File: src/rtl/vga_timing_gen.sv
`default_nettype none
// ============================================================================
// Module   : vga_timing_gen
// Brief    : Raster timing generator: position counters, sync/blank decode,
//            pixel/frame/vblank strobes and a frame counter.
// Revision : 1.0 - initial release
// ============================================================================
module vga_timing_gen #(
    parameter int H_ACTIVE = 640,
    parameter int H_FP     = 16,
    parameter int H_SYNC   = 96,
    parameter int H_BP     = 48,
    parameter int V_ACTIVE = 480,
    parameter int V_FP     = 10,
    parameter int V_SYNC   = 2,
    parameter int V_BP     = 33,
    parameter int PIX_DIV  = 1
) (
    input  logic        clock,
    input  logic        reset_n,
    input  logic        run,
    output logic [10:0] hcount,
    output logic [9:0]  vcount,
    output logic        hsync,
    output logic        vsync,
    output logic        blank,
    output logic        pixel_en,
    output logic        frame_start,
    output logic        vblank_start,
    output logic [7:0]  frame_count
);

    localparam int c_H_TOTAL = H_ACTIVE + H_FP + H_SYNC + H_BP;
    localparam int c_V_TOTAL = V_ACTIVE + V_FP + V_SYNC + V_BP;

    localparam logic [10:0] c_H_LAST     = 11'(c_H_TOTAL - 1);
    localparam logic [10:0] c_H_ACT      = 11'(H_ACTIVE);
    localparam logic [10:0] c_HS_START   = 11'(H_ACTIVE + H_FP);
    localparam logic [10:0] c_HS_END     = 11'(H_ACTIVE + H_FP + H_SYNC);
    localparam logic [9:0]  c_V_LAST     = 10'(c_V_TOTAL - 1);
    localparam logic [9:0]  c_V_ACT      = 10'(V_ACTIVE);
    localparam logic [9:0]  c_VS_START   = 10'(V_ACTIVE + V_FP);
    localparam logic [9:0]  c_VS_END     = 10'(V_ACTIVE + V_FP + V_SYNC);
    localparam logic [3:0]  c_DIV_LAST   = 4'(PIX_DIV - 1);

    logic [3:0]  r_div;
    logic [10:0] r_hcount;
    logic [9:0]  r_vcount;
    logic        r_hsync;
    logic        r_vsync;
    logic        r_blank;
    logic        r_pixel_en;
    logic        r_frame_start;
    logic        r_vblank_start;
    logic [7:0]  r_frame_count;

    logic        w_tick;
    logic        w_h_wrap;
    logic        w_v_wrap;
    logic [10:0] w_h_next;
    logic [9:0]  w_v_next;
    logic        w_hsync_next;
    logic        w_vsync_next;
    logic        w_blank_next;
    logic        w_frame_next;
    logic        w_vblank_next;

    // All decode works on the next position so it lands in the same
    // register stage as the position itself.
    always_comb begin
        w_tick        = run && (r_div == c_DIV_LAST);
        w_h_wrap      = (r_hcount == c_H_LAST);
        w_v_wrap      = w_h_wrap && (r_vcount == c_V_LAST);
        w_h_next      = w_h_wrap ? 11'd0 : r_hcount + 11'd1;
        w_v_next      = r_vcount;
        if (w_v_wrap) begin
            w_v_next = 10'd0;
        end else if (w_h_wrap) begin
            w_v_next = r_vcount + 10'd1;
        end
        w_hsync_next  = !((w_h_next >= c_HS_START) && (w_h_next < c_HS_END));
        w_vsync_next  = !((w_v_next >= c_VS_START) && (w_v_next < c_VS_END));
        w_blank_next  = (w_h_next >= c_H_ACT) || (w_v_next >= c_V_ACT);
        w_frame_next  = (w_h_next == 11'd0) && (w_v_next == 10'd0);
        w_vblank_next = (w_h_next == 11'd0) && (w_v_next == c_V_ACT);
    end

    // Divider freezes while run is low so a resume picks up mid-pixel.
    always_ff @(posedge clock or negedge reset_n) begin
        if (!reset_n) begin
            r_div <= 4'd0;
        end else if (run) begin
            r_div <= (r_div == c_DIV_LAST) ? 4'd0 : r_div + 4'd1;
        end
    end

    always_ff @(posedge clock or negedge reset_n) begin
        if (!reset_n) begin
            r_hcount       <= 11'd0;
            r_vcount       <= 10'd0;
            r_hsync        <= 1'b1;
            r_vsync        <= 1'b1;
            r_blank        <= 1'b0;
            r_pixel_en     <= 1'b0;
            r_frame_start  <= 1'b0;
            r_vblank_start <= 1'b0;
            r_frame_count  <= 8'd0;
        end else if (w_tick) begin
            r_hcount       <= w_h_next;
            r_vcount       <= w_v_next;
            r_hsync        <= w_hsync_next;
            r_vsync        <= w_vsync_next;
            r_blank        <= w_blank_next;
            r_pixel_en     <= 1'b1;
            r_frame_start  <= w_frame_next;
            r_vblank_start <= w_vblank_next;
            if (w_frame_next) begin
                r_frame_count <= r_frame_count + 8'd1;
            end
        end else begin
            r_pixel_en     <= 1'b0;
            r_frame_start  <= 1'b0;
            r_vblank_start <= 1'b0;
        end
    end

    assign hcount       = r_hcount;
    assign vcount       = r_vcount;
    assign hsync        = r_hsync;
    assign vsync        = r_vsync;
    assign blank        = r_blank;
    assign pixel_en     = r_pixel_en;
    assign frame_start  = r_frame_start;
    assign vblank_start = r_vblank_start;
    assign frame_count  = r_frame_count;

endmodule
`default_nettype wire
File: config.mk
export PLATFORM = asap7
export DESIGN_NAME = vga_timing_gen
export DESIGN_NICKNAME = d
export VERILOG_FILES = /design/src/rtl/vga_timing_gen.sv
export SDC_FILE = /design/constraint.sdc
export NUM_CORES = 1
export LEC_CHECK = 0
export BUFFER_PORTS_ARGS = -buffer_cell BUFx2_ASAP7_75t_R
export CAP_MARGIN = 10
export CORE_ASPECT_RATIO = 1.75
export CORE_MARGIN = 2
export CORE_UTILIZATION = 55
export CORNER = BC
export DETAILED_ROUTE_END_ITERATION = 12
export GPL_TIMING_DRIVEN = 0
export PLACE_DENSITY = 0.78
export SLEW_MARGIN = 10
export SYNTH_ARGS = -nofsm -noshare
export SYNTH_HDL_FRONTEND = slang
export SYNTH_SLANG_ARGS = --single-unit
File: constraint.sdc
# times in ps, capacitances in fF
create_clock -name clock -period 364 [get_ports clock]
set_input_delay 36.4 -clock clock [delete_from_list [all_inputs] [get_ports clock]]
set_output_delay 36.4 -clock clock [all_outputs]
set_load 1 [all_outputs]
# == Word level (Yosys, flattened, before mapping) ==
# Index checks and enable logic that the tools add are counted.
# classes
mux,7
n_lt_le_gt_ge,6
eq_ne,3
n_reduce_logical,13
n_addsub,4
# op_table
operator,n
$ge 11x10->1 const B,2
$ge 10x9->1 const B,2
$mux 10,2
$add 11x1->11 const B,1
$eq 11x10->1 const B,1
$logic_not 11->1,1
$lt 11x10->1 const B,1
$mux 11,1
$add 10x1->10 const B,1
$eq 10x10->1 const B,1
$eq 10x9->1 const B,1
$logic_not 10->1,1
$lt 10x9->1 const B,1
$add 8x1->8 const B,1
$logic_and 1x1->1,6
$add 4x1->4 const B,1
$logic_not 4->1,1
$mux 4,1
$mux 1,3
$logic_not 1->1,2
$reduce_and 2->1,1
$logic_or 1x1->1,1
# totals
output_inout_bits,35
wordCells,43
inputBits,3
ff_bits,39

# == Depth between registers and ports, before layout ==
# Gate-level depths: netlist (run 1).
# logic_depth
depth_word,6
ltp_mapped,10
depth_no_buf,7

# == Worst setup path after synthesis (run 1) ==
# No wires, ideal clock.
# synth_path
path_kind,register -> register
startpoint,register r_hcount[4] (netlist: hcount[4])
endpoint,register r_frame_count[6] (netlist: frame_count[6])
required_time_ps,348.8
t_arrival_ps,281.0
path_slack_ps,67.8
period_less_slack_ps,296.2
stages_incl_launch_ff,10
path_buffers,2
setup_ps,15.2
cell_sequence,DFFASRHQNx1 OR5x1 BUFx3 OR4x2 OR3x1 AO221x1 OR5x1 BUFx3 OR5x1 XNOR2x1
# synth_via
elab_chain_len,6
word_cells_on_any_way,10
cone_classes,1 x add/sub; 1 x eq/ne; 3 x mux; 5 x reduce/logical
# synth_lines
item,line,source
"start, declared",47,logic [10:0] r_hcount;
"start signal, assigned",109,r_hcount <= w_h_next;
"parallel branches: the longest is 4 deep, another holds $add 11x1->11",--,
$logic_and 1x1->1 (*),84,w_frame_next = (w_h_next == 11'd0) && (w_v_next == 10'd0);
$reduce_and 2->1 (no line) (*),--,
"end signal, assigned",118,r_frame_count <= r_frame_count + 8'd1;
"end, declared",55,logic [7:0] r_frame_count;
# Every way passes the cells marked *.
# A chain may end at the register's enable or synchronous reset.

# == Worst setup path after layout (run 1) ==
# layout_path
startpoint,register r_hcount[4] (netlist: hcount[4])
endpoint,register r_frame_count[7] (netlist: frame_count[7])
# The elaborated chain is that of the path after synthesis.

==> flow_summary.json, run 1 <==
{
  "yosys-top-cells-count": "INVx1_ASAP7_75t_R (40), DFFASRHQNx1_ASAP7_75t_R (39), OR3x1_ASAP7_75t_R (21), XNOR2x2_ASAP7_75t_R (15)",
  "skew_ps": 3.60,
  "drt_wl_total_um": 660,
  "tot_gr_track_use": 0.0581,
  "global_route_wire_length_before_repair_um": 1100,
  "detail_route.vias_per_cell": 5.94,
  "ir_drop_uv": 4400,
  "post-cts-setup-buffer-count": 0,
  "core-area_um2": 60.4,
  "worstSetupStartpoint": "hcount[4]",
  "post_synth.cell_area_avg_um2": 0.139,
  "layout_area_overhead_pct": 21.5,
  "synth.cell_area_um2": 34.2,
  "worst_ep_arrival_time_ps": 343,
  "regToRegStartpoint": "hcount[4]",
  "clockRootBuffer": "BUFx2_ASAP7_75t_R",
  "grt.m4_usage": 0.0216,
  "diodes": 0,
  "post_dp_hpwl_um": 527,
  "tritoncts.num_buffers": 5,
  "finalWorstSetupSlack_ps": 47.1,
  "vias": 2406,
  "cts_hold_buffers": 0,
  "yosysWarningCount": 1,
  "finalSetupViolCount": 0,
  "path_buf_inv": 2,
  "ant_nets": 0,
  "power.static_leakage_nw": 22.8,
  "critical_path.startpoint_type": "register",
  "clock_sink_count": 39,
  "design.die.area_um2": 144,
  "fin_setup_tns_ps": 0,
  "yosysTopAreaCellShare": 0.432,
  "die_outline_height_um": 14.4,
  "place_worst_setup_slack_ps": 53.2,
  "initial_utilization": 0.567,
  "async_flop_share": 1.00,
  "grt_most_used_layer": "M3",
  "timing.critical_path.cells": "OR5x1 > BUFx3 > OR4x2 > OR3x1 > AO221x1 > OR5x1 > BUFx3 > OR5x1 > XNOR2x1",
  "clk_path_buf_depth": 2,
  "gp_congestion": 0.529,
  "power_density_nw_per_um2": 8500,
  "worst_path_largest_cell_delay_ps": 57,
  "path_max_fanout": 8,
  "finalMaxSlewViolations": 0,
  "worst_path_most_repeated_cell": "OR5x1_ASAP7_75t_R",
  "max_freq_mhz": 3160,
  "io_buffer_count": 37,
  "final_nets": 331,
  "synth_cell_types": 32,
  "drtIter0Drc": 38,
  "worstMarginPinSlew_ps": 132,
  "period_share": 0.871,
  "worstSetupPathType": "register to register",
  "fp.dieW_um": 9.96,
  "cts_tree": "built",
  "yosys.cell_count.top_type": "INVx1_ASAP7_75t_R",
  "post-route-drc-count": 0,
  "global_route.overflow_total": 0,
  "rsz_0062_raised_after_global_routing": "no",
  "wl_m3_um": 369,
  "slew_headroom": 0.587,
  "yosysSeqAreaShare": 0.432,
  "groute.layer.m3.usage": 0.130,
  "final.min_clock_period_ps": 317,
  "outcome": "finished clean",
  "avgRoutedWirePerCell_um": 1.63,
  "critPathRequiredTime_ps": 390,
  "num_rows": 38,
  "cp-end-kind": "register",
  "synthesis.instances": 246,
  "hp-start": "run",
  "ys_ff_latch": 39,
  "worst_hold_path_type": "primary input to register",
  "htree_num_levels": 2,
  "routed-wl-m4_um": 56,
  "m2_track_utilization_from_global_routing": 0.109,
  "synth.top_cells.by_area": "DFFASRHQNx1_ASAP7_75t_R (43%), XNOR2x2_ASAP7_75t_R (7.0%), OR3x1_ASAP7_75t_R (5.4%)",
  "boundaryPins": 38,
  "finalHoldViolCount": 0,
  "most_frequently_used_flop_master_after_synthesis": "DFFASRHQNx1_ASAP7_75t_R",
  "timing.max_cap.violations": 0,
  "worstSkewPairLatency_ps": 39,
  "grt_start_max_net_pins": 40,
  "post_cts_resize_count": 0,
  "synthDominantAreaCellType": "DFFASRHQNx1_ASAP7_75t_R",
  "final_layout_size_suffix_gt1_frac": 0.322,
  "via_count_of_the_first_global_routing_pass": 2268,
  "critical_path.top_delay_family": "simple AND/OR/NAND/NOR gates",
  "critical_path.slowest_cell": "DFFASRHQNx1_ASAP7_75t_R",
  "drt_pre_antenna_iters": 4,
  "clkSlewWorstSetupHoldPaths_ps": 25,
  "wl_m2_um": 214
}
## final cells by class
class / count / area (µm²)
Buffer: 14 / 1.05
Clock buffer: 8 / 0.787
Fill cell: 371 / 18.8
Inverter: 40 / 1.75
Multi-Input combinational cell: 152 / 16.6
Sequential cell: 39 / 14.8
Tap cell: 76 / 2.22
Tie cell: 39 / 1.71
Timing Repair Buffer: 37 / 2.70
## power breakdown
group	total (mW)	leakage, nW	internal (mW)	switching (mW)
clock network	0.0981	0.565	0.0466	0.0514
logic	0.0891	17.9	0.0459	0.0432
registers	0.166	4.33	0.147	0.0189
total	0.353	22.8	0.240	0.114
## state kept, by name, summed over array words and instances, names as in the netlist
signal	cells
blank	1
pixel_en	1
vcount	10
frame_start	1
r_div	4
vsync	1
hcount	11
hsync	1
frame_count	8
vblank_start	1
## metrics by stage
stage	std cells	utilization	hold WS (ps)	area [µm²]	power, mW
after floorplan	284	-	10.6	35.9	0.235
after global placement	397	0.676	38.5	40.8	0.259
after detailed placement	397	0.676	38.6	40.8	0.260
after CTS	405	0.689	2.54	41.6	0.355
after global routing	405	0.689	0.934	41.6	0.366
final	405	0.689	4.09	41.6	0.353
## path summary, 6_finish.rpt
check,to,slack (ps),cells after the start
worst min-delay path,r_div[0],4,2
min in group asynchronous,frame_start,16,1
worst min register to register,vsync,38,1
max in group asynchronous,hsync,289,1
worst max-delay path,frame_count[7],47,9
worst max register to register,frame_count[7],47,9
## cell families (layout without fill, tap and decap cells)
logic type                count (synthesis)  count (layout)  synth area share
and+or+nand+nor                          87              87             0.241
AOI/OAI and AO/OA                        45              45             0.149
buffers and inverters                    54              99            0.0818
other                                     1              39           0.00128
xor gates and xnor gates                 20              20            0.0950
DFF                                      39              39             0.432
## layer usage
layer,vias to the layer above,share of wire
M7,-,0
M5,0,0.030
M2,1319,0.32
M6,0,0
M4,21,0.085
M1,937,-
M3,129,0.56
## cell usage in the layout, fill, tap and decap left out
cell / instances
AND2x2_ASAP7_75t_R: 6
AND3x1_ASAP7_75t_R: 3
AND4x1_ASAP7_75t_R: 6
AND5x1_ASAP7_75t_R: 4
AO211x2_ASAP7_75t_R: 1
AO21x1_ASAP7_75t_R: 10
AO221x1_ASAP7_75t_R: 1
AO22x1_ASAP7_75t_R: 1
AOI21x1_ASAP7_75t_R: 6
AOI22x1_ASAP7_75t_R: 1
BUFx2_ASAP7_75t_R: 55
BUFx3_ASAP7_75t_R: 2
BUFx8_ASAP7_75t_R: 2
DFFASRHQNx1_ASAP7_75t_R: 39
INVx1_ASAP7_75t_R: 40
NAND2x1_ASAP7_75t_R: 13
NAND3x1_ASAP7_75t_R: 1
NOR2x1_ASAP7_75t_R: 9
NOR3x1_ASAP7_75t_R: 1
OA211x2_ASAP7_75t_R: 2
OA21x2_ASAP7_75t_R: 8
OA22x2_ASAP7_75t_R: 1
OAI21x1_ASAP7_75t_R: 13
OAI22x1_ASAP7_75t_R: 1
OR2x2_ASAP7_75t_R: 11
OR3x1_ASAP7_75t_R: 21
OR4x1_ASAP7_75t_R: 4
OR4x2_ASAP7_75t_R: 1
OR5x1_ASAP7_75t_R: 7
TIEHIx1_ASAP7_75t_R: 39
XNOR2x1_ASAP7_75t_R: 3
XNOR2x2_ASAP7_75t_R: 15
XOR2x2_ASAP7_75t_R: 2
No activity file was read; power rests on OpenSTA's default activity.
==> run 2: changes to the inputs <==
==> constraint.sdc (replaced) <==
# times in ps, capacitances in fF
create_clock -name clock -period 364 [get_ports clock]
set_input_delay 0 -clock clock [delete_from_list [all_inputs] [get_ports clock]]
set_output_delay 0 -clock clock [all_outputs]
set_load 1 [all_outputs]
==> run 2 against run 1 <==
Net effect:
- design area rose by 1.6%
- cell count rose by 2.2%
- power rose by 1.1%
- critical path depth did not move
- worst setup slack improved by 0.81 ps
- die area did not move
- register-to-register slack barely moved
- largest power group unchanged
==> flow_summary.json, run 2 (synthesis results as in run 1) <==
{
  "critPathRequiredTime_ps": 390,
  "outcome": "finished clean",
  "ff2ff_setup_slack_ps": 48,
  "worstMarginPinSlew_ps": 120,
  "drtIter0Drc": 35,
  "path_max_fanout": 8,
  "max_freq_mhz": 3160,
  "ant_nets": 0,
  "final_layout_size_suffix_gt1_frac": 0.340,
  "avgRoutedWirePerCell_um": 1.64,
  "groute.layer.m3.usage": 0.133,
  "via_count_of_the_first_global_routing_pass": 2300,
  "post-cts-setup-buffer-count": 0,
  "worst_hold_path_type": "primary input to register",
  "finalSetupViolCount": 0,
  "clkSlewWorstSetupHoldPaths_ps": 25,
  "skew_ps": 3.58,
  "critical_path.slowest_cell": "DFFASRHQNx1_ASAP7_75t_R",
  "most_common_cell_after_layout_fill_and_taps_aside": "BUFx2_ASAP7_75t_R",
  "worst_ep_arrival_time_ps": 342,
  "layout_area_overhead_pct": 23.4,
  "cp-end-kind": "register",
  "worst_path_most_repeated_cell": "OR5x1_ASAP7_75t_R",
  "finalHoldViolCount": 0,
  "post-place-cells": 397,
  "num_rows": 38,
  "final_nets": 340,
  "initial_utilization": 0.567,
  "clk_path_buf_depth": 2,
  "tot_gr_track_use": 0.0595,
  "m2_track_utilization_from_global_routing": 0.113,
  "detail_route.vias_per_cell": 5.95,
  "power.static_leakage_nw": 23.2,
  "ir_drop_uv": 4450,
  "vias": 2462,
  "drt_pre_antenna_iters": 4,
  "grt_most_used_layer": "M3",
  "rsz_0062_raised_after_global_routing": "no",
  "final.min_clock_period_ps": 316,
  "post_dp_hpwl_um": 527,
  "clockRootBuffer": "BUFx2_ASAP7_75t_R",
  "post-route-drc-count": 0,
  "cts_tree": "built",
  "hold_depth": 5,
  "design.die.area_um2": 144,
  "timing.critical_path.cells": "OR5x1 > BUFx3 > OR4x2 > OR3x1 > AO221x1 > OR5x1 > BUFx3 > OR5x1 > XNOR2x1",
  "timing.max_cap.violations": 0,
  "crit-reg2reg-capture": "frame_count[7]",
  "regToRegStartpoint": "hcount[4]",
  "fp.dieW_um": 9.96,
  "global_route_wire_length_before_repair_um": 1120,
  "worstSetupPathType": "register to register",
  "mostFrequentLayoutCells": "BUFx2_ASAP7_75t_R (64), INVx1_ASAP7_75t_R (40), DFFASRHQNx1_ASAP7_75t_R (39), TIEHIx1_ASAP7_75t_R (39), OR3x1_ASAP7_75t_R (21)",
  "drt_wl_total_um": 680,
  "period_share": 0.868,
  "worstSkewPairLatency_ps": 39,
  "reg2regPathDepth": 9,
  "diodes": 0,
  "grt_start_max_net_pins": 38,
  "fillers": 367,
  "fin_hold_ws_ps": 2.85,
  "core-area_um2": 60.4,
  "clock_sink_count": 39,
  "finalMaxSlewViolations": 0,
  "die_outline_height_um": 14.4,
  "slew_headroom": 0.623,
  "critical_path.startpoint_type": "register",
  "grt.m4_usage": 0.0216,
  "tritoncts.num_buffers": 5,
  "worstHoldEndpoint": "r_div[1]",
  "boundaryPins": 38,
  "hp-start": "run",
  "io_buffer_count": 37,
  "gp_congestion": 0.529,
  "global_route.overflow_total": 0,
  "fin_setup_tns_ps": 0,
  "power_density_nw_per_um2": 8450,
  "htree_num_levels": 2,
  "worst_path_largest_cell_delay_ps": 57,
  "postLayoutCoreUtil": 0.699,
  "largest_register_ff_count": 11,
  "finalNonFillerCells": 414
}
[run 2: cell types whose count changed in the layout (fill, tap and decap cells not counted)]
cell | before | now
BUFx2_ASAP7_75t_R | 55 | 64
[run 2: per-layer routing]
metal,vias up,wire length [µm]
M4,23,59
M6,0,0
M2,1348,218
M3,136,380
M5,0,22
M1,955,-
M7,-,0
[run 2: where the power goes]
group	total, mW	leakage (nW)	internal, mW	switching, mW
Combinational	0.0929	18.3	0.0487	0.0442
Clock	0.0980	0.565	0.0466	0.0514
Sequential	0.166	4.33	0.147	0.0189
[run 2: area by class of cell]
class | count | area [µm²] | area share
multi-input cells | 152 | 16.6 | 0.393
flip-flops and latches | 39 | 14.8 | 0.350
repair buffers | 46 | 3.35 | 0.0794
well taps | 76 | 2.22 | 0.0525
inverters | 40 | 1.75 | 0.0414
tie cells | 39 | 1.71 | 0.0404
plain buffers | 14 | 1.05 | 0.0249
clock buffers | 8 | 0.787 | 0.0186
[run 2: worst max-delay path by stage]
stage,cells past startpoint,endpoint,start
after global routing,9,frame_count[7],hcount[4]
after global placement,9,frame_count[7],hcount[4]
after floorplan,9,frame_count[6],hcount[4]
after detailed placement,9,frame_count[7],hcount[4]
after CTS,9,frame_count[7],hcount[4]
final,9,frame_count[7],hcount[4]
[run 2: worst max-delay path, delay by kind of cell (launching register included)]
kind / cells / cell delay (ps)
AOI/OAI and AO/OA: 1 / 23
DFF: 1 / 57
buffers and inverters: 2 / 38
xor gates and xnor gates: 1 / 10
and+or+nand+nor: 5 / 171
[run 2: timing repair]
| item | 4_1_cts | 5_1_grt |
|---|---|---|
| setup endpoints to repair | 0 | 0 |
| resized for setup | 0 | 0 |
| hold buffers | 9 | 0 |
| hold endpoints to repair | 40 | 0 |
[run 2: through the flow]
stage	instance area, µm²	power (mW)	worst slack, ps
2_1_floorplan	35.9	0.235	67.8
3_3_place_gp	40.8	0.259	53.0
3_5_place_dp	40.8	0.260	53.2
4_1_cts	42.2	0.359	48.1
5_1_grt	42.2	0.370	38.2
6_report	42.2	0.357	47.9
==> run 3: changes to the inputs <==
Settings changed: ABC_AREA from default to 1, PLACE_DENSITY 0.78 to 0.77.
==> run 3 against run 2 <==
Net effect:
- register-to-register slack better by 53 ps
- non-clock buffer count up 1
- via count up 31%
- design area up 36%
- wire length up 41%
- global-route usage up 0.69 points
- sequential share of layout area down 9.4 points
- sequential cell count unchanged
- combinational power rose to 5.9 times the previous value
- critical endpoint is now frame_count[2]
- highest routed layer unchanged
==> flow_summary.json, run 3 <==
{
  "outcome": "finished clean",
  "fp.dieW_um": 11.2,
  "grt_most_used_layer": "M3",
  "finalHoldViolCount": 0,
  "rsz_0062_raised_after_global_routing": "no",
  "ir_drop_uv": 2920,
  "final_layout_size_suffix_gt1_frac": 0.293,
  "period_share": 0.724,
  "initial_utilization": 0.573,
  "power_report.internal_total_uw": 479,
  "critPathRequiredTime_ps": 394,
  "post-place-cells": 532,
  "avgRoutedWirePerCell_um": 1.75,
  "mostFrequentLayoutCells": "INVx1_ASAP7_75t_R (57), BUFx2_ASAP7_75t_R (52), NOR2x1_ASAP7_75t_R (50), DFFASRHQNx1_ASAP7_75t_R (39), TIEHIx1_ASAP7_75t_R (39)",
  "synthesis.instances": 368,
  "worstMarginPinSlew_ps": 125,
  "most_frequently_used_flop_master_after_synthesis": "DFFASRHQNx1_ASAP7_75t_R",
  "yosys-top-cells-count": "INVx1_ASAP7_75t_R (57), NOR2x1_ASAP7_75t_R (50), DFFASRHQNx1_ASAP7_75t_R (39), NAND2x1_ASAP7_75t_R (38), NAND3x1_ASAP7_75t_R (28)",
  "worstHoldEndpoint": "hcount[1]",
  "gp_congestion": 0.559,
  "hold_depth": 4,
  "vias": 3221,
  "post_synth.cell_area_avg_um2": 0.134,
  "netSwitchingPower_uw": 425,
  "slew_headroom": 0.610,
  "power.static_leakage_nw": 31.0,
  "m2_track_utilization_from_global_routing": 0.109,
  "worst_hold_path_type": "primary input to register",
  "p_comb_frac": 0.603,
  "num_rows": 45,
  "tritoncts.num_buffers": 5,
  "final.min_clock_period_ps": 264,
  "synth_cell_types": 29,
  "yosys.cell_count.top_type": "INVx1_ASAP7_75t_R",
  "finalSetupViolCount": 0,
  "synthDominantAreaCellType": "DFFASRHQNx1_ASAP7_75t_R",
  "drt_wl_total_um": 958,
  "cts_tree": "built",
  "grt.m4_usage": 0.0192,
  "ys_ff_latch": 39,
  "global_route_wire_length_before_repair_um": 1540,
  "fin_setup_tns_ps": 0,
  "power_density_nw_per_um2": 15700,
  "grt_start_max_net_pins": 38,
  "hp-start": "run",
  "htree_num_levels": 2,
  "post-route-drc-count": 0,
  "p_sw_frac": 0.470,
  "yosysTopAreaCellShare": 0.300,
  "groute.layer.m3.usage": 0.167,
  "via_count_of_the_first_global_routing_pass": 3200,
  "critical_path.startpoint_type": "register",
  "crit-reg2reg-capture": "frame_count[2]",
  "die_outline_height_um": 16.5,
  "clock_sink_count": 39,
  "core-area_um2": 85.9,
  "yosysWarningCount": 1,
  "worst_ep_arrival_time_ps": 293,
  "regToRegStartpoint": "hcount[2]",
  "finalMaxSlewViolations": 0,
  "largest_register_ff_count": 11,
  "worstSetupStartpoint": "hcount[2]",
  "io_buffer_count": 36,
  "ant_nets": 0,
  "cp-end-kind": "register",
  "layout_area_overhead_pct": 17.1,
  "most_common_cell_after_layout_fill_and_taps_aside": "INVx1_ASAP7_75t_R",
  "global_route.overflow_total": 0,
  "post_cts_resize_count": 0,
  "skew_ps": 3.17,
  "share_seq_of_total_power": 0.270,
  "drt_pre_antenna_iters": 2,
  "yosysSeqAreaShare": 0.300,
  "max_freq_mhz": 3790,
  "fillers": 481,
  "worstSkewPairLatency_ps": 43,
  "final_cell_area_um2": 57.6,
  "final_nets": 460,
  "post_dp_cell_area_um2": 56.1,
  "async_flop_share": 1.00,
  "synth.cell_area_um2": 49.2,
  "design.die.area_um2": 184,
  "drtIter0Drc": 50,
  "diodes": 0,
  "path_max_fanout": 10,
  "boundaryPins": 38,
  "finalNonFillerCells": 548,
  "clk_path_buf_depth": 2,
  "clockRootBuffer": "BUFx4_ASAP7_75t_R",
  "clkSlewWorstSetupHoldPaths_ps": 18,
  "post_dp_hpwl_um": 774,
  "worstSetupPathType": "register to register",
  "power_frac_clock": 0.128,
  "reg2regPathDepth": 12,
  "ff2ff_setup_slack_ps": 100,
  "timing.max_cap.violations": 0,
  "post-cts-setup-buffer-count": 0,
  "tot_gr_track_use": 0.0665,
  "detail_route.vias_per_cell": 5.88,
  "synth.top_cells.by_area": "DFFASRHQNx1_ASAP7_75t_R (30%), NAND3x1_ASAP7_75t_R (9.1%), NOR2x1_ASAP7_75t_R (8.9%)"
}
==> run 3: cell count changes in the layout (fill, tap and decap cells not counted), sizes merged, moves of 17 or more <==
cell	before	now
INV	40	61
NAND2	13	51
NAND3	1	32
NOR2	9	64
OR3	21	1
XNOR2	18	1
==> run 3: power groups by stage <==
stage / combinational, mW / sequential [mW] / clock, mW
2_1_floorplan: 0.461 / 0.243 / 0
3_3_place_gp: 0.538 / 0.247 / 0
3_5_place_dp: 0.544 / 0.248 / 0
4_1_cts: 0.548 / 0.244 / 0.118
5_1_grt: 0.569 / 0.247 / 0.122
6_report: 0.545 / 0.244 / 0.115
==> run 3: cells by family after synthesis <==
logic type,after synthesis,share of synthesized area
and+or+nand+nor,183,0.442
buffers and inverters,78,0.0913
AOI/OAI and AO/OA,49,0.106
DFF,39,0.300
xor gates and xnor gates,18,0.0587
other,1,0.000889
==> run 3: area by class of cell <==
cell class	instances	area (µm²)	share of cell area
clock buffers	8	0.933	0.0162
plain buffers	17	1.74	0.0301
inverters	61	2.76	0.0478
flip-flops and latches	39	14.8	0.257
well taps	90	2.62	0.0455
tie cells	39	1.71	0.0296
multi-input cells	250	29.9	0.519
repair buffers	44	3.21	0.0557
==> run 3: metrics by stage <==
stage	total power [mW]	utilization	hold WS, ps	worst slack, ps
floorplan	0.705	-	-25.8	123
global placement	0.785	0.653	24.1	107
detailed placement	0.791	0.653	24.9	104
CTS	0.909	0.671	0.0427	101
global route	0.937	0.671	0.569	91.6
finish	0.904	0.671	0.505	100
==> run 3: how the worst max path moves through the flow <==
stage / end / cells after the start / slack, ps
after detailed placement: frame_count[2] / 12 / 104
after CTS: frame_count[2] / 12 / 101
final: frame_count[2] / 12 / 100
after global routing: frame_count[2] / 12 / 92
after floorplan: frame_count[2] / 12 / 123
after global placement: frame_count[2] / 12 / 107
==> run 3: per-layer routing <==
metal / part of all wire / routed length [µm] / vias up
M3: 0.60 / 577 / 117
M4: 0.063 / 60 / 29
M5: 0.029 / 28 / 0
M7: 0 / 0 / -
M2: 0.31 / 293 / 1805
M6: 0 / 0 / 0
M1: - / - / 1270
==> run 3: critical path, stage by stage (launching register included) <==
cell                     delay, ps
DFFASRHQNx1_ASAP7_75t_R         58
NOR2x2_ASAP7_75t_R              21
NAND2x2_ASAP7_75t_R             17
NOR2x2_ASAP7_75t_R              13
NAND2x2_ASAP7_75t_R             14
NOR2x1_ASAP7_75t_R              15
NAND2x1_ASAP7_75t_R             15
NAND2x2_ASAP7_75t_R             21
NAND2x1_ASAP7_75t_R             16
NOR2x1_ASAP7_75t_R              14
NAND2x2_ASAP7_75t_R             16
OAI21x1_ASAP7_75t_R             11
NAND2x2_ASAP7_75t_R             11
==> run 3: timing repair <==
| action | 4_1_cts | 5_1_grt |
|---|---|---|
| endpoints found under the hold margin | 42 | 0 |
| hold buffers | 8 | 0 |
| setup endpoints to repair | 0 | 0 |
